<file path="config.mk">
export PLATFORM = asap7
export DESIGN_NAME = fetch_unit_flat
export DESIGN_NICKNAME = d
export VERILOG_FILES = /design/src/rtl/fetch_unit_if.sv /design/src/rtl/fetch_unit.sv /design/src/flat_wrapper.sv
export SDC_FILE = /design/constraint.sdc
export NUM_CORES = 1
export LEC_CHECK = 0
export BUFFER_PORTS_ARGS = -buffer_cell BUFx4_ASAP7_75t_R
export CORE_ASPECT_RATIO = 2
export CORE_MARGIN = 1
export CORE_UTILIZATION = 40
export CORNER = TC
export DETAILED_ROUTE_END_ITERATION = 10
export PLACE_DENSITY_LB_ADDON = 0.05
export SLEW_MARGIN = 20
export SYNTH_ARGS = -nofsm -noshare
export SYNTH_HDL_FRONTEND = slang
export SYNTH_SLANG_ARGS = --single-unit
</file>
<file path="constraint.sdc">
# times in ps, capacitances in fF
create_clock -name clk -period 2650 [get_ports clk]
set_input_delay 132.5 -clock clk [delete_from_list [all_inputs] [get_ports clk]]
set_output_delay 132.5 -clock clk [all_outputs]
set_load 0.5 [all_outputs]
</file>
<file path="src/rtl/fetch_unit_if.sv">
// rtl/fetch_unit_if.sv - fetch unit redirect, instruction-memory and decode-side signal bundle
//
// Ports (modport master = fetch_unit side, slave = environment side):
//   redirect_valid/redirect_pc           branch/jump redirect request and target
//   imem_req_valid/imem_req_addr/ready   fetch request handshake
//   imem_resp_valid/imem_resp_data       in-order instruction responses
//   out_valid/out_pc/out_inst/out_ready  fetch-queue head towards decode
//   halt/err                             sticky halt status
//   pc/system_counter/last_pc/last_inst  observation outputs
interface fetch_unit_if #(
    parameter int XLEN = 32
);
    logic            redirect_valid;
    logic [XLEN-1:0] redirect_pc;
    logic            imem_req_valid;
    logic [XLEN-1:0] imem_req_addr;
    logic            imem_req_ready;
    logic            imem_resp_valid;
    logic [XLEN-1:0] imem_resp_data;
    logic            out_valid;
    logic [XLEN-1:0] out_pc;
    logic [XLEN-1:0] out_inst;
    logic            out_ready;
    logic            halt;
    logic            err;
    logic [XLEN-1:0] pc;
    logic [31:0]     system_counter;
    logic [XLEN-1:0] last_pc;
    logic [XLEN-1:0] last_inst;

    modport master (
        input  redirect_valid, redirect_pc, imem_req_ready, imem_resp_valid,
               imem_resp_data, out_ready,
        output imem_req_valid, imem_req_addr, out_valid, out_pc, out_inst,
               halt, err, pc, system_counter, last_pc, last_inst
    );

    modport slave (
        output redirect_valid, redirect_pc, imem_req_ready, imem_resp_valid,
               imem_resp_data, out_ready,
        input  imem_req_valid, imem_req_addr, out_valid, out_pc, out_inst,
               halt, err, pc, system_counter, last_pc, last_inst
    );
endinterface

</file>
<file path="src/rtl/fetch_unit.sv">
// rtl/fetch_unit.sv - instruction fetch unit with fetch queue, redirect squash and halt detection
//
// Ports:
//   clk  rising-edge clock
//   rst  asynchronous active-high reset
//   bus  fetch_unit_if.master: redirect in, imem request/response, queue head out,
//        halt/err status, pc, system_counter, last_pc/last_inst
module fetch_unit #(
    parameter int              XLEN       = 32,
    parameter logic [XLEN-1:0] START_ADDR = 'h1000,
    parameter logic [XLEN-1:0] OK_OFS     = 'h8080,
    parameter logic [XLEN-1:0] ERR_OFS    = 'h4040,
    parameter int              DEPTH      = 4
) (
    input  logic         clk,
    input  logic         rst,
    fetch_unit_if.master bus
);
    localparam int              AW       = $clog2(DEPTH);
    localparam int              CW       = $clog2(DEPTH + 1);
    localparam logic [CW-1:0]   DEPTH_C  = CW'(DEPTH);
    localparam logic [XLEN-1:0] OK_ADDR  = START_ADDR + OK_OFS;
    localparam logic [XLEN-1:0] ERR_ADDR = START_ADDR + ERR_OFS;

    typedef enum logic [1:0] {RUN, HALT_OK, HALT_ERR} state_t;

    state_t          state;
    logic [XLEN-1:0] pc_q;
    // PC belonging to the next response that will be kept. Kept responses are
    // always a contiguous +4 run starting at the latest redirect target (every
    // older request is squashed), so one register tracks request PCs in order.
    logic [XLEN-1:0] resp_pc;
    logic [CW-1:0]   count;
    logic [CW-1:0]   outst;
    logic [CW-1:0]   drop;
    logic [AW-1:0]   rd_ptr;
    logic [AW-1:0]   wr_ptr;
    logic [XLEN-1:0] pc_mem   [DEPTH];
    logic [XLEN-1:0] inst_mem [DEPTH];
    logic            halt_q;
    logic            err_q;
    logic [31:0]     cycle_q;
    logic [XLEN-1:0] last_pc_q;
    logic [XLEN-1:0] last_inst_q;

    logic            running;
    logic            redirect;
    logic            at_halt_addr;
    logic [CW:0]     occupancy;
    logic            req_valid;
    logic            accept;
    logic            drop_resp;
    logic            push;
    logic            pop;

    always_comb begin
        running      = (state == RUN);
        redirect     = running && bus.redirect_valid;
        at_halt_addr = (pc_q == OK_ADDR) || (pc_q == ERR_ADDR);
        // Queue slots are reserved at request time, so a response always has room.
        occupancy    = {1'b0, count} + {1'b0, outst};
        req_valid    = !rst && running && !bus.redirect_valid && !at_halt_addr
                       && (occupancy < {1'b0, DEPTH_C});
        accept       = req_valid && bus.imem_req_ready;
        // A response landing in the redirect cycle belongs to the old path.
        drop_resp    = bus.imem_resp_valid && (redirect || (drop != '0));
        push         = bus.imem_resp_valid && !drop_resp;
        pop          = (count != '0) && bus.out_ready;
    end

    always_ff @(posedge clk or posedge rst) begin
        if (rst) begin
            state       <= RUN;
            pc_q        <= START_ADDR;
            resp_pc     <= START_ADDR;
            count       <= '0;
            outst       <= '0;
            drop        <= '0;
            rd_ptr      <= '0;
            wr_ptr      <= '0;
            halt_q      <= 1'b0;
            err_q       <= 1'b0;
            cycle_q     <= '0;
            last_pc_q   <= '0;
            last_inst_q <= '0;
        end else begin
            cycle_q <= cycle_q + 32'd1;

            case (state)
                RUN: begin
                    if (bus.redirect_valid) begin
                        pc_q <= bus.redirect_pc;
                    end else if (pc_q == OK_ADDR) begin
                        state  <= HALT_OK;
                        halt_q <= 1'b1;
                    end else if (pc_q == ERR_ADDR) begin
                        state  <= HALT_ERR;
                        halt_q <= 1'b1;
                        err_q  <= 1'b1;
                    end else if (accept) begin
                        pc_q <= pc_q + XLEN'(4);
                    end
                end
                default: ;
            endcase

            outst <= outst + CW'(accept) - CW'(bus.imem_resp_valid);

            // Everything still in flight after a redirect is stale; that count
            // already includes requests marked by earlier redirects.
            if (redirect) begin
                drop <= outst - CW'(bus.imem_resp_valid);
            end else if (bus.imem_resp_valid && (drop != '0)) begin
                drop <= drop - CW'(1);
            end

            if (redirect) begin
                resp_pc <= bus.redirect_pc;
            end else if (push) begin
                resp_pc <= resp_pc + XLEN'(4);
            end

            if (redirect) begin
                count  <= '0;
                rd_ptr <= '0;
                wr_ptr <= '0;
            end else begin
                if (push) begin
                    wr_ptr <= wr_ptr + AW'(1);
                end
                if (pop) begin
                    rd_ptr <= rd_ptr + AW'(1);
                end
                count <= count + CW'(push) - CW'(pop);
            end

            if (pop) begin
                last_pc_q   <= pc_mem[rd_ptr];
                last_inst_q <= inst_mem[rd_ptr];
            end
        end
    end

    always_ff @(posedge clk) begin
        if (push && !rst) begin
            pc_mem[wr_ptr]   <= resp_pc;
            inst_mem[wr_ptr] <= bus.imem_resp_data;
        end
    end

    assign bus.imem_req_valid = req_valid;
    assign bus.imem_req_addr  = pc_q;
    assign bus.out_valid      = (count != '0);
    assign bus.out_pc         = pc_mem[rd_ptr];
    assign bus.out_inst       = inst_mem[rd_ptr];
    assign bus.halt           = halt_q;
    assign bus.err            = err_q;
    assign bus.pc             = pc_q;
    assign bus.system_counter = cycle_q;
    assign bus.last_pc        = last_pc_q;
    assign bus.last_inst      = last_inst_q;
endmodule

</file>
<file path="src/flat_wrapper.sv">
// flat-port wrapper written by rule: the top's interface ports become plain ports
module fetch_unit_flat 
#(
    parameter int              XLEN       = 32,
    parameter logic [XLEN-1:0] START_ADDR = 'h1000,
    parameter logic [XLEN-1:0] OK_OFS     = 'h8080,
    parameter logic [XLEN-1:0] ERR_OFS    = 'h4040,
    parameter int              DEPTH      = 4
)
  (clk, rst, bus_redirect_valid, bus_redirect_pc, bus_imem_req_ready, bus_imem_resp_valid, bus_imem_resp_data, bus_out_ready, bus_imem_req_valid, bus_imem_req_addr, bus_out_valid, bus_out_pc, bus_out_inst, bus_halt, bus_err, bus_pc, bus_system_counter, bus_last_pc, bus_last_inst);
  fetch_unit_if #(.XLEN(XLEN)) bus_i ();
  input  logic clk;
  input  logic rst;
  input wire logic [$bits(bus_i.redirect_valid)-1:0] bus_redirect_valid;
  input wire logic [$bits(bus_i.redirect_pc)-1:0] bus_redirect_pc;
  input wire logic [$bits(bus_i.imem_req_ready)-1:0] bus_imem_req_ready;
  input wire logic [$bits(bus_i.imem_resp_valid)-1:0] bus_imem_resp_valid;
  input wire logic [$bits(bus_i.imem_resp_data)-1:0] bus_imem_resp_data;
  input wire logic [$bits(bus_i.out_ready)-1:0] bus_out_ready;
  output wire logic [$bits(bus_i.imem_req_valid)-1:0] bus_imem_req_valid;
  output wire logic [$bits(bus_i.imem_req_addr)-1:0] bus_imem_req_addr;
  output wire logic [$bits(bus_i.out_valid)-1:0] bus_out_valid;
  output wire logic [$bits(bus_i.out_pc)-1:0] bus_out_pc;
  output wire logic [$bits(bus_i.out_inst)-1:0] bus_out_inst;
  output wire logic [$bits(bus_i.halt)-1:0] bus_halt;
  output wire logic [$bits(bus_i.err)-1:0] bus_err;
  output wire logic [$bits(bus_i.pc)-1:0] bus_pc;
  output wire logic [$bits(bus_i.system_counter)-1:0] bus_system_counter;
  output wire logic [$bits(bus_i.last_pc)-1:0] bus_last_pc;
  output wire logic [$bits(bus_i.last_inst)-1:0] bus_last_inst;
  assign bus_i.redirect_valid = bus_redirect_valid;
  assign bus_i.redirect_pc = bus_redirect_pc;
  assign bus_i.imem_req_ready = bus_imem_req_ready;
  assign bus_i.imem_resp_valid = bus_imem_resp_valid;
  assign bus_i.imem_resp_data = bus_imem_resp_data;
  assign bus_i.out_ready = bus_out_ready;
  assign bus_imem_req_valid = bus_i.imem_req_valid;
  assign bus_imem_req_addr = bus_i.imem_req_addr;
  assign bus_out_valid = bus_i.out_valid;
  assign bus_out_pc = bus_i.out_pc;
  assign bus_out_inst = bus_i.out_inst;
  assign bus_halt = bus_i.halt;
  assign bus_err = bus_i.err;
  assign bus_pc = bus_i.pc;
  assign bus_system_counter = bus_i.system_counter;
  assign bus_last_pc = bus_i.last_pc;
  assign bus_last_inst = bus_i.last_inst;
  fetch_unit #(.XLEN(XLEN), .START_ADDR(START_ADDR), .OK_OFS(OK_OFS), .ERR_OFS(ERR_OFS), .DEPTH(DEPTH)) u_core (.clk(clk), .rst(rst), .bus(bus_i));
endmodule
</file>
[Word level (Yosys, flattened, before mapping)]
Memory sizes are Yosys's and may differ from the RTL's.
Index checks and enable logic that the tools add are counted.
Word-level totals
  memories kept: 2
  output and inout bits: 228
  bits in writable memories: 256
  register bits after elaboration: 177
  logic and storage cells: 81
Memories
  u_core.inst_mem: depth 4, width 32, read ports 1, clocked after memory_dff 0, write ports 1, RTL line fetch_unit.sv:39  | logic [XLEN-1:0] inst_mem [DEPTH];
  u_core.pc_mem: depth 4, width 32, read ports 1, clocked after memory_dff 0, write ports 1, RTL line fetch_unit.sv:38  | logic [XLEN-1:0] pc_mem [DEPTH];
Cells by class
  reduce and logical (&&, ||, !) cells: 28
  $lt $le $gt $ge: 1
  mux-type cells: 19
  equal/unequal tests: 4
  add/subtract/negate cells: 12
  bitwise logic cells: 2
Operators by type and width (count)
  32-bit two-way mux: 6
  32-bit by 3-bit adder with 32-bit output, second input constant: 2
  32-bit by 1-bit adder with 32-bit output, second input constant: 1
  32-bit by 15-bit == test with 1-bit output, second input constant: 1
  32-bit by 16-bit == test with 1-bit output, second input constant: 1
  2-bit two-way mux: 6
  1-bit logical AND: 11
  2-bit nonzero test: 5
  3-bit two-way mux: 3
  3-bit by 1-bit subtractor with 3-bit output: 3
  4-bit AND reduction: 2
  3-bit by 1-bit adder with 3-bit output: 2
  3-bit nonzero test: 2
  2-bit by 1-bit adder with 2-bit output, second input constant: 2
  3-bit by 3-bit adder with 4-bit output: 1
  1-bit logical NOT: 4
  4-bit by 3-bit less-than comparator with 1-bit output, second input constant: 1
  1-bit two-way mux: 4
  2-bit inequality test, second input constant: 2
  3-bit AND reduction: 1
  3-bit by 1-bit subtractor with 3-bit output, second input constant: 1
  2-bit logical NOT: 1
  1-bit logical OR: 2
  1-bit NOT: 2

[Longest topological paths before layout]
Gate-level depths: netlist (run 1).
  depth in word-level cells: 10
  depth in mapped cells: 11

[Worst setup path before layout (run 1)]
Ideal clock, no wire load.
  path kind: input port to flip-flop
  from: input rst
  to: memory u_core.pc_mem[0][0]
  data arrival time: 945.8 ps
  path slack: 1685.3 ps
  stages: 7
  library setup time: 18.8 ps
  cell sequence: INVx1 -> AND3x1 -> AND3x1 -> BUFx2 -> BUFx2 -> BUFx2 -> OA21x2
Between the ends
  longest elaborated chain between the ends: 4
RTL lines
  from (decl): RTL line flat_wrapper.sv:13  | input logic rst;
  1-bit logical NOT: RTL line fetch_unit.sv:145  | if (push && !rst) begin
  1-bit logical AND: RTL line fetch_unit.sv:145
  1-bit two-way mux: RTL line fetch_unit.sv:145
  1-bit two-way mux (implied by the code): RTL line fetch_unit.sv:146  | pc_mem[wr_ptr] <= resp_pc;
  to (decl): RTL line fetch_unit.sv:38
Every way passes these cells.

[Final worst setup path (run 1)]
  from: register u_core.rd_ptr[1]
  to: output bus_out_inst[20]
Between the ends
  longest elaborated chain between the ends: 1
RTL lines
  from (decl): RTL line fetch_unit.sv:36  | logic [AW-1:0] rd_ptr;
  from (signal assigned): RTL line fetch_unit.sv:132  | rd_ptr <= rd_ptr + AW'(1);
  memory 4 x 32 bit
  to (decl): RTL line flat_wrapper.sv:24  | output wire logic [$bits(bus_i.out_inst)-1:0] bus_out_inst;
Every way passes these cells.

==> impl_metrics.csv, run 1 <==
group,metric,value,unit
detailed_routing,firstDrtPassIters,3,
cts,cts_setup_buffers,0,
cts,cts_tree,"done",
final_layout,num_antenna_cells,0,
timing,rsz0062_at_grt,"false",
place,placed_area,338,um^2
die,core_area,758,um^2
power,swShare,32.2,%
die,row_count,144,
cts,clkLatencyLatePin,95,ps
timing,finalMaxSlewViolations,0,
cts,cts_buffer_depth,3,
detailed_routing,m4_length,553,um
detailed_routing,route.m3.wl,3740,um
place,routabilityCongestion,0.538,
critical_path,reg2reg_depth,8,
grt,grt_pass1_wl,10800,um
detailed_routing,drtAntennaViolNets,0,
logic_synthesis,postSynth.asyncResetShare,40.9,%
critical_path,critPathArrivalTime,475,ps
power,p_int,0.000620,W
critical_path,start_kind,"flip-flop",
die,start_util,40.3,%
timing,finalHoldViolations,0,
critical_path,slowest_delay,117,ps
logic_synthesis,ys_types,36,
timing,timing.fmax,1650,MHz
timing,tns,0,ps
detailed_routing,drt_iter0_drc,446,
cts,cts_resized,0,
cts,cts_buffers,22,
critical_path,crit_chain,"BUFx6f -> BUFx24 -> NAND2x1 -> OA211x2 -> AO21x1 -> BUFx4",
final_layout,fin_area,350,um^2
timing,max_slew.worst_pin.slew,233,ps
detailed_routing,wirelength,7100,um
critical_path,critPathKind,"reg -> out",
power,clkPwrFrac,15.1,%
detailed_routing,vias,20600,
critical_path,path_max_fanout,69,
hold_path,holdPathStages,1,
cts,cts_sinks,433,
final_layout,final_util,46.2,%
cts,htree_num_levels,1,
die,die_h,41.1,um
cts,clkSlewWorstSetupHoldPaths,18,ps
timing,min_period,607,ps
die,die_w,21.5,um
critical_path,critPathTopFamily,"buffers and inverters",
grt,grt_pass1_vias,19600,
die,ios,298,
die,dieArea,884,um^2
logic_synthesis,synth_ff_type,"DFFHQNx1",
logic_synthesis,synth_area_per_cell,0.132,um^2
final_layout,nNetsFinal,2697,
critical_path,slowest_stage,"DFFASRHQNx1",
critical_path,path_depth,6,
timing,setup_viol,0,
outcome,status,"finished clean",
final_layout,fillers,3916,
place,placement.io_buffers,297,
logic_synthesis,syn_inst,2310,
place,dp_hpwl,4800,um
critical_path,crit_path_end_kind,"primary output",
detailed_routing,wl_per_cell,2.42,um
grt,grt-ovfl-total,0,
logic_synthesis,synth_seq_cells,433,
grt,grt_max_degree,120,
timing,slew_headroom,27.1,%
detailed_routing,drc,0,
cts,cts.hold.buffers_added,0,
detailed_routing,via_per_inst,7.02,
critical_path,cp.required,2518,ps
hold_path,holdCritPathClass,"reg -> reg",
flow_run,drv_cap,0,
power,power.switching,0.000294,W
power,p_leak,297,nW
power,seq_power_share,40.2,%
timing,fin_skew,10.1,ps
logic_synthesis,ys_seq_area_share,46.5,%
timing,fin_crit_sh,22.9,%
power,combPwrFrac,44.7,%
grt,track_usage,9.49,%
logic_synthesis,syn_area,305,um^2
cts,cts_root_buffer,"BUFx8",
detailed_routing,wl_m2,2680,um
power,powerDensity,2610,nW/um^2
critical_path,path_buf_inv,3,
final_layout,area_delta_synth_final,14.8,%
power,vdd.ir_drop.worst,0.000814,V
logic_synthesis,ys_warn_count,1,
final_layout,drive_gt1_share,30.8,%
[cells in the final DEF (no fill, tap or decap), types with 4 or more instances in the layout]
cell / n
BUFx16f: 23
XOR2x2: 19
BUFx8: 4
OA211x2: 67
AO22x1: 19
AND2x2: 165
DFFHQNx1: 256
OR4x1: 33
BUFx6f: 4
DFFASRHQNx1: 177
BUFx3: 19
NOR2x1: 144
NAND2x1: 150
XNOR2x1: 4
AND3x1: 23
AO32x1: 9
OA21x2: 148
INVx1: 278
BUFx24: 4
TIEHIx1: 177
OAI21x1: 31
AND5x1: 6
OR2x2: 12
BUFx4: 300
AO21x1: 382
AND4x1: 5
NOR3x1: 4
OR3x1: 40
OR5x1: 10
XNOR2x2: 31
AOI22x1: 6
AOI21x1: 67
[stage by stage]
step | cells | hold slack (ps) | setup WS [ps] | total power [W]
after floorplan | 2486 | 53.1 | 1685 | 0.000676
after detailed placement | 2882 | 56.7 | 2053 | 0.000782
final | 2929 | 56.7 | 2043 | 0.000914
after global routing | 2929 | 57.7 | 2025 | 0.000949
after global placement | 2882 | 56.2 | 2057 | 0.000779
after CTS | 2922 | 56.6 | 2045 | 0.000918
[synthesized netlist by cell type, types with 31 or more instances]
master	number	share of area [%]
AND2x2	165	4.7
OR4x1	33	1.1
AO21x1	382	11
OA211x2	67	2.6
AOI21x1	67	2.6
DFFHQNx1	256	24
XNOR2x2	31	1.6
NAND2x1	150	4.3
OA21x2	148	5.0
INVx1	280	4.0
DFFASRHQNx1	177	22
BUFx2	209	5.0
OR3x1	40	1.1
OAI21x1	31	1.2
NOR2x1	144	4.1
[area by class of cell]
| class | count | area (um^2) | area share (%) |
|---|---|---|---|
| repair buffers | 326 | 34.8 | 9.95 |
| tie cells | 177 | 7.74 | 2.21 |
| clock inverters | 4 | 0.539 | 0.154 |
| well taps | 288 | 8.40 | 2.40 |
| inverters | 280 | 12.3 | 3.51 |
| multi-input cells | 1385 | 136 | 38.7 |
| flip-flops and latches | 433 | 142 | 40.5 |
| clock buffers | 36 | 8.97 | 2.56 |
[cells by family (layout without fill, tap and decap cells)]
| group | after synthesis | count (layout) | synth area share (%) |
|---|---|---|---|
| simple gates | 593 | 593 | 17.5 |
| buf+inv | 491 | 646 | 9.07 |
| fa+ha+maj | 3 | 3 | 0.177 |
| compound gates | 735 | 735 | 24.0 |
| xor+xnor | 54 | 54 | 2.86 |
| other cells | 1 | 177 | 0.0143 |
| flops | 433 | 433 | 46.5 |
[registers in the layout, summed over array words and instances (netlist names), 2 cells and up]
register / count
u_core.outst: 3
u_core.inst_mem: 128
u_core.rd_ptr: 2
u_core.state: 2
u_core.drop: 3
u_core.bus.last_pc: 32
u_core.bus.last_inst: 32
u_core.count: 3
u_core.bus.imem_req_addr: 32
u_core.wr_ptr: 2
u_core.bus.system_counter: 32
u_core.resp_pc: 32
u_core.pc_mem: 128
[worst reg2reg max path, delay by kind of cell, from the launching register on]
kind	cells	stage delay, ps
and+or+nand+nor	5	214
DFF	1	70
AOI/OAI and AO/OA	1	27
buffers and inverters	2	191
[metal layers]
layer,share of wire (%),up-vias,track usage (%)
M5,1.9,0,1.53
M7,0,-,0
M3,53,884,21.2
M2,38,11600,20.8
M6,0,0,0
M4,7.8,104,2.35
M1,-,7942,-
[power groups by stage]
stage	combinational, W	sequential (W)	clock [W]
2_1_floorplan	0.000322	0.000354	0
3_3_place_gp	0.000405	0.000375	0
4_1_cts	0.000409	0.000368	0.000141
6_report	0.000408	0.000367	0.000138
5_1_grt	0.000432	0.000372	0.000145
3_5_place_dp	0.000407	0.000375	0
[path summary, 6_finish.rpt]
path | start | to | slack [ps]
setup / recovery | u_core.rd_ptr[1] | bus_out_inst[20] | 2043
hold / removal | u_core.bus.err | u_core.bus.err | 57
setup reg to reg | u_core.state[0] | u_core.inst_mem[2][0] | 2139
hold reg to reg | u_core.bus.err | u_core.bus.err | 57
max in group asynchronous | rst | u_core.bus.last_pc[26] | 2399
min in group asynchronous | rst | u_core.resp_pc[2] | 78
Power figures use the tool's default switching activity.
==> run 2: changes to the inputs <==
--- a/config.mk
+++ b/config.mk
@@ -5,6 +5,7 @@
 export SDC_FILE = /design/constraint.sdc
 export NUM_CORES = 1
 export LEC_CHECK = 0
+export ABC_AREA = 1
 export BUFFER_PORTS_ARGS = -buffer_cell BUFx4_ASAP7_75t_R
 export CORE_ASPECT_RATIO = 2
 export CORE_MARGIN = 1
==> constraint.sdc (replaced) <==
# times in ps, capacitances in fF
create_clock -name clk -period 590 [get_ports clk]
set_input_delay 29.5 -clock clk [delete_from_list [all_inputs] [get_ports clk]]
set_output_delay 29.5 -clock clk [all_outputs]
set_load 0.5 [all_outputs]
==> run 2 against run 1 <==
- sequential share of layout area fell by 3.0 points
- via count rose by 7.3%
- critical path depth did not move
- worst setup slack got worse by 1900 ps
- core utilization rose by 1.6 points
- sequential power rose to 4.6 times the previous value
- critical path type unchanged
- largest cell class is now multi-input combinational cells
- largest power group unchanged
==> impl_metrics.csv, run 2 <==
group,metric,value,unit
detailed_routing,wirelength,7540,um
grt,track_usage,9.63,%
place,routabilityCongestion,0.551,
final_layout,final_cell_mix,"AO21x1 (559), NOR2x1 (411), BUFx4 (297)",
outcome,status,"finished clean",
timing,slew_headroom,30.7,%
critical_path,endpoint,"bus_out_pc[23]",
critical_path,worstReg2RegStart,"u_core.state[0]",
place,dp_hpwl,5180,um
cts,cts_setup_buffers,0,
power,p_int,0.00288,W
cts,clkLatencyLatePin,98,ps
critical_path,crit_path_end_kind,"primary output",
power,p_leak,304,nW
logic_synthesis,ys_seq_area_share,44.3,%
detailed_routing,vias,22100,
timing,max_slew.worst_pin.slew,222,ps
logic_synthesis,syn_inst,2382,
detailed_routing,via_per_inst,6.79,
timing,fin_hold_ws,5.23,ps
power,powerDensity,11300,nW/um^2
die,dieArea,924,um^2
timing,fin_crit_sh,76.9,%
logic_synthesis,synth_area_per_cell,0.134,um^2
timing,finalHoldViolations,0,
final_layout,fin_area,378,um^2
logic_synthesis,ys_types,38,
detailed_routing,firstDrtPassIters,3,
detailed_routing,drc,0,
final_layout,nNetsFinal,3012,
critical_path,reg2reg_depth,10,
logic_synthesis,synth_ff_type,"DFFHQNx1",
power,clkPwrFrac,15.8,%
critical_path,cp.required,561,ps
grt,grt-ovfl-total,0,
flow_run,drv_cap,0,
die,core_area,791,um^2
critical_path,critPathArrivalTime,424,ps
detailed_routing,wl_per_cell,2.32,um
die,die_w,22.0,um
detailed_routing,drtAntennaViolNets,0,
power,seq_power_share,39.1,%
cts,cts_buffer_depth,3,
critical_path,path_max_fanout,66,
grt,grt_pass1_vias,21000,
timing,rsz0062_at_grt,"false",
logic_synthesis,syn_area,320,um^2
detailed_routing,drt_iter0_drc,372,
place,placed_area,351,um^2
critical_path,setup.worst_path.start,"u_core.rd_ptr[0]",
timing,fin_skew,11.7,ps
logic_synthesis,synth_seq_cells,433,
power,power.switching,0.00139,W
critical_path,start_kind,"flip-flop",
grt,grt_pass1_wl,11500,um
cts,cts_root_buffer,"BUFx8",
logic_synthesis,post-synth-top-count-cell,"AO21x1",
grt,grt_max_degree,129,
timing,setup_viol,0,
hold_path,holdCritPathClass,"in -> async",
die,start_util,40.5,%
final_layout,reg_top3,"u_core.inst_mem x128, u_core.pc_mem x128",
cts,cts_buffers,22,
logic_synthesis,postSynth.asyncResetShare,40.9,%
logic_synthesis,ys_warn_count,1,
timing,tns,0,ps
die,die_h,42.0,um
logic_synthesis,synth_common_cells,"AO21x1 (559), NOR2x1 (411), DFFHQNx1 (256), INVx1 (208), DFFASRHQNx1 (177)",
cts,clkSlewWorstSetupHoldPaths,22,ps
final_layout,drive_gt1_share,25.8,%
logic_synthesis,yosysTopAreaCell,"DFFHQNx1",
cts,cts_tree,"done",
power,swShare,32.6,%
critical_path,timing.reg2reg.setup_slack,163,ps
die,ios,298,
cts,cts_sinks,433,
power,vdd.ir_drop.worst,0.00419,V
final_layout,area_delta_synth_final,18.0,%
critical_path,r2r-end,"u_core.bus.imem_req_addr[12]",
critical_path,critPathKind,"reg -> out",
die,row_count,147,
logic_synthesis,yosysTopAreaCellShare,23.3,%
logic_synthesis,netlist_top_cells_area,"DFFHQNx1 (23%), DFFASRHQNx1 (21%), AO21x1 (15%), NOR2x1 (11%), NAND2x1 (4.6%)",
power,combPwrFrac,45.1,%
final_layout,num_antenna_cells,0,
final_layout,final_common_cell,"AO21x1",
timing,min_period,454,ps
place,placement.io_buffers,297,
cts,htree_num_levels,1,
timing,timing.fmax,2200,MHz
timing,finalMaxSlewViolations,0,
## run 2: cell types whose count changed after synthesis, moves of 31 or more
| cell | change |
|---|---|
| NOR2x1 | +267 |
| AO21x1 | +177 |
| OA21x2 | -139 |
| AND2x2 | -126 |
| BUFx2 | -99 |
| INVx1 | -72 |
| OA211x2 | -67 |
| AO21x2 | +60 |
| NAND3x1 | +42 |
| OAI21x1 | +37 |
| AOI21x1 | -35 |
| BUFx3 | +31 |
## run 2: cells by family (layout without fill, tap and decap cells)
kind of cell	count (synthesis)	after routing	synth area share (%)
other	1	177	0.0137
buffers and inverters	392	790	8.90
and+or+nand+nor	749	749	21.9
AOI/OAI and AO/OA	755	755	22.2
DFF	433	433	44.3
adders and majority gates	3	3	0.169
xor gates and xnor gates	49	49	2.45
## run 2: metrics by stage
step                total power, W  util (%)  setup WS, ps  instances
floorplan                  0.00308         -          15.6       2558
global placement           0.00357      44.4           160       3000
detailed placement         0.00358      44.4           152       3000
CTS                        0.00431      47.7           130       3246
global route               0.00444      47.8           113       3250
finish                     0.00428      47.8           136       3250
## run 2: worst min-delay path by stage
stage                                               to                    startpoint  slack (ps)  depth (start not counted)
after floorplan                     u_core.resp_pc[17]           bus_redirect_pc[17]          36                          2
after global placement    u_core.bus.system_counter[0]  u_core.bus.system_counter[0]          57                          0
after detailed placement                u_core.bus.err                u_core.bus.err          58                          1
after CTS                       u_core.inst_mem[1][13]        bus_imem_resp_data[13]         0.4                          4
after global routing            u_core.inst_mem[1][18]        bus_imem_resp_data[18]         0.2                          4
final                                u_core.resp_pc[9]                           rst           5                          5
## run 2: worst max-delay path, cell delays in order, from the launching register on
cell         delay, ps
DFFASRHQNx1         74
INVx4               52
BUFx10              57
AO21x1              38
AO21x1              24
NAND2x1             22
BUFx4               32
## run 2: power groups by stage
stage	combinational (W)	clock, W	sequential [W]
after floorplan	0.00141	0	0.00167
after global placement	0.00187	0	0.00170
after detailed placement	0.00188	0	0.00170
after CTS	0.00195	0.000690	0.00167
after global routing	0.00204	0.000711	0.00169
final	0.00193	0.000678	0.00167
## run 2: repair_timing
action                    in CTS  in global routing
hold buffers                 206                  3
resized for setup              0                  0
hold endpoints to repair     249                  4
## run 2: layer usage
metal / vias to the layer above / global-route usage, % / wire length, um
M1: 8626 / - / -
M3: 1020 / 21.5 / 3960
M2: 12300 / 21.7 / 2890
M7: - / 0 / 0
M4: 118 / 1.83 / 562
M6: 0 / 0 / 0
M5: 0 / 1.45 / 134
## run 2: cell type report
| class | instances | area, um^2 |
|---|---|---|
| Tap cell | 294 | 8.57 |
| Inverter | 212 | 9.48 |
| Sequential cell | 433 | 142 |
| Clock inverter | 7 | 0.714 |
| Clock buffer | 33 | 9.99 |
| Fill cell | 4152 | 413 |
| Tie cell | 177 | 7.74 |
| Timing Repair Buffer | 538 | 49.7 |
| Multi-Input combinational cell | 1556 | 150 |
==> run 3: changes to the inputs <==
==> constraint.sdc (replaced) <==
# times in ps, capacitances in fF
create_clock -name clk -period 450 [get_ports clk]
set_input_delay 22.5 -clock clk [delete_from_list [all_inputs] [get_ports clk]]
set_output_delay 22.5 -clock clk [all_outputs]
set_load 0.5 [all_outputs]
==> run 3 against run 2 <==
- combinational power is 31% higher
- flip-flop and latch count stayed put
- clock skew is 0.73 ps lower
- sequential power is 31% higher
- via count is 0.64% higher
- global-route usage hardly changed
- cell count is 1.1% higher
- worst setup slack worse by 120 ps
- first-iteration DRC count is 16% higher
- clock power is 27% higher
- highest routed layer unchanged
==> impl_metrics.csv, run 3 (synthesis results as in run 2) <==
group,metric,value,unit
final_layout,final_common_cell,"AO21x1",
final_layout,layout.area.seq,142,um^2
final_layout,fillers,4099,
detailed_routing,m4_length,529,um
cts,clkSlewWorstSetupHoldPaths,20,ps
cts,cts_root_buffer,"BUFx8",
timing,setup_viol,0,
final_layout,area_delta_synth_final,18.7,%
place,routabilityCongestion,0.568,
final_layout,drive_gt1_share,26.7,%
cts,cts_buffer_depth,3,
detailed_routing,wl_m2,2950,um
power,vdd.ir_drop.worst,0.00608,V
grt,grt_pass1_wl,11600,um
critical_path,timing.reg2reg.setup_slack,71,ps
detailed_routing,via_per_inst,6.76,
cts,htree_num_levels,1,
cts,cts_sinks,433,
cts,cts_setup_buffers,0,
die,start_util,40.5,%
grt,grt_max_degree,129,
timing,fin_skew,10.9,ps
timing,fin_hold_ws,5.81,ps
grt,grt-ovfl-total,0,
detailed_routing,highest_layer,"M5",
detailed_routing,drtAntennaViolNets,0,
grt,grt_pass1_vias,21100,
die,row_count,147,
final_layout,reg_top3,"u_core.inst_mem x128, u_core.pc_mem x128",
die,dieArea,924,um^2
critical_path,critPathKind,"reg -> out",
place,dp_hpwl,5220,um
die,ios,298,
detailed_routing,firstDrtPassIters,4,
critical_path,slowest_stage,"DFFASRHQNx1",
timing,max_slew.worst_pin.slew,229,ps
place,preCtsSetupSlack,89.6,ps
critical_path,start_kind,"flip-flop",
timing,min_period,438,ps
power,powerDensity,14700,nW/um^2
critical_path,critPathMostFrequentCell,"AO21x1",
die,core_area,791,um^2
detailed_routing,wl_per_cell,2.30,um
critical_path,setup.worst_path.start,"u_core.rd_ptr[0]",
detailed_routing,drt_iter0_drc,431,
timing,finalMaxSlewViolations,0,
critical_path,crit_chain,"BUFx6f -> AO21x1 -> AO21x1 -> NAND2x1 -> BUFx4",
critical_path,slowest_delay,76,ps
timing,fin_crit_sh,97.2,%
detailed_routing,wirelength,7550,um
detailed_routing,route.m3.wl,3960,um
critical_path,reg2reg_depth,10,
final_layout,multi_input_area,150,um^2
critical_path,path_max_fanout,128,
hold_path,holdCritPathClass,"in -> reg",
timing,slew_headroom,28.3,%
critical_path,worstReg2RegStart,"u_core.state[0]",
outcome,status,"finished clean",
critical_path,critPathArrivalTime,415,ps
timing,layout_setup_ws,12.4,ps
critical_path,crit_path_end_kind,"primary output",
flow_run,drv_cap,0,
critical_path,cp.required,428,ps
timing,tns,0,ps
timing,timing.fmax,2290,MHz
critical_path,endpoint,"bus_out_pc[23]",
final_layout,num_antenna_cells,0,
final_layout,final_cell_mix,"AO21x1 (559), NOR2x1 (411), BUFx4 (298)",
place,placement.io_buffers,297,
detailed_routing,vias,22200,
die,die_w,22.0,um
grt,track_usage,9.68,%
critical_path,r2r-end,"u_core.bus.imem_req_addr[3]",
detailed_routing,drc,0,
power,p_leak,308,nW
cts,cts_buffers,22,
timing,rsz0062_at_grt,"false",
timing,finalHoldViolations,0,
final_layout,nNetsFinal,3047,
cts,clkLatencyLatePin,96,ps
cts,cts_tree,"done",
die,die_h,42.0,um
==> run 3: cell types whose count changed in the layout (fill, tap and decap cells not counted), sizes merged <==
| cell | delta |
|---|---|
| INV | -1 |
| BUF | +37 |
| CKINVDC | -1 |
==> run 3: worst max-delay path, delay by kind of cell, from the launching register on <==
kind / cells / cell delay, ps
buffers and inverters: 2 / 99
flip-flops: 1 / 76
AO/OA/AOI/OAI: 2 / 74
AND/OR/NAND/NOR: 1 / 26
==> run 3: power breakdown <==
group	switching, W	internal, W	total [W]
Combinational	0.00108	0.00145	0.00253
Clock	0.000398	0.000460	0.000858
Sequential	0.000337	0.00186	0.00219
==> run 3: metrics by stage <==
stage,utilization [%],cell area (um^2),total power (W),cells
final,48.0,380,0.00558,3285
after global routing,48.0,380,0.00581,3285
after CTS,48.0,380,0.00564,3285
after detailed placement,44.6,353,0.00470,3012
after global placement,44.6,353,0.00469,3012
after floorplan,-,328,0.00404,2558
==> run 3: worst min path at each step <==
stage                                   start                      endpoint  slack, ps  depth (start not counted)
final                     bus_redirect_pc[19]  u_core.bus.imem_req_addr[19]          6                          6
after global routing      bus_redirect_pc[19]  u_core.bus.imem_req_addr[19]        0.7                          6
after CTS                  bus_redirect_pc[4]   u_core.bus.imem_req_addr[4]        0.4                          6
after detailed placement                  rst         u_core.bus.last_pc[9]         46                          2
after global placement                    rst         u_core.bus.last_pc[9]         46                          2
after floorplan           bus_redirect_pc[17]            u_core.resp_pc[17]         29                          2
==> run 3: metal layers <==
layer | vias up | GRT usage, %
M1 | 8696 | -
M6 | 0 | 0
M5 | 0 | 1.36
M2 | 12500 | 21.7
M4 | 114 | 1.91
M3 | 947 | 21.7
M7 | - | 0
==> run 3: timing repair <==
action                    4_1_cts  5_1_grt
hold endpoints to repair      222        0
gates resized for setup         0        0
hold buffers                  233        0
==> run 3: final cells by class <==
cell class / instances / share of cell area, %
sequential: 433 / 37.3
clock buffer: 35 / 2.55
inverter: 212 / 2.49
clock inverter: 5 / 0.0959
tap: 294 / 2.26
tie: 177 / 2.04
timing repair buffer: 573 / 13.8
multi-input combinational: 1556 / 39.4
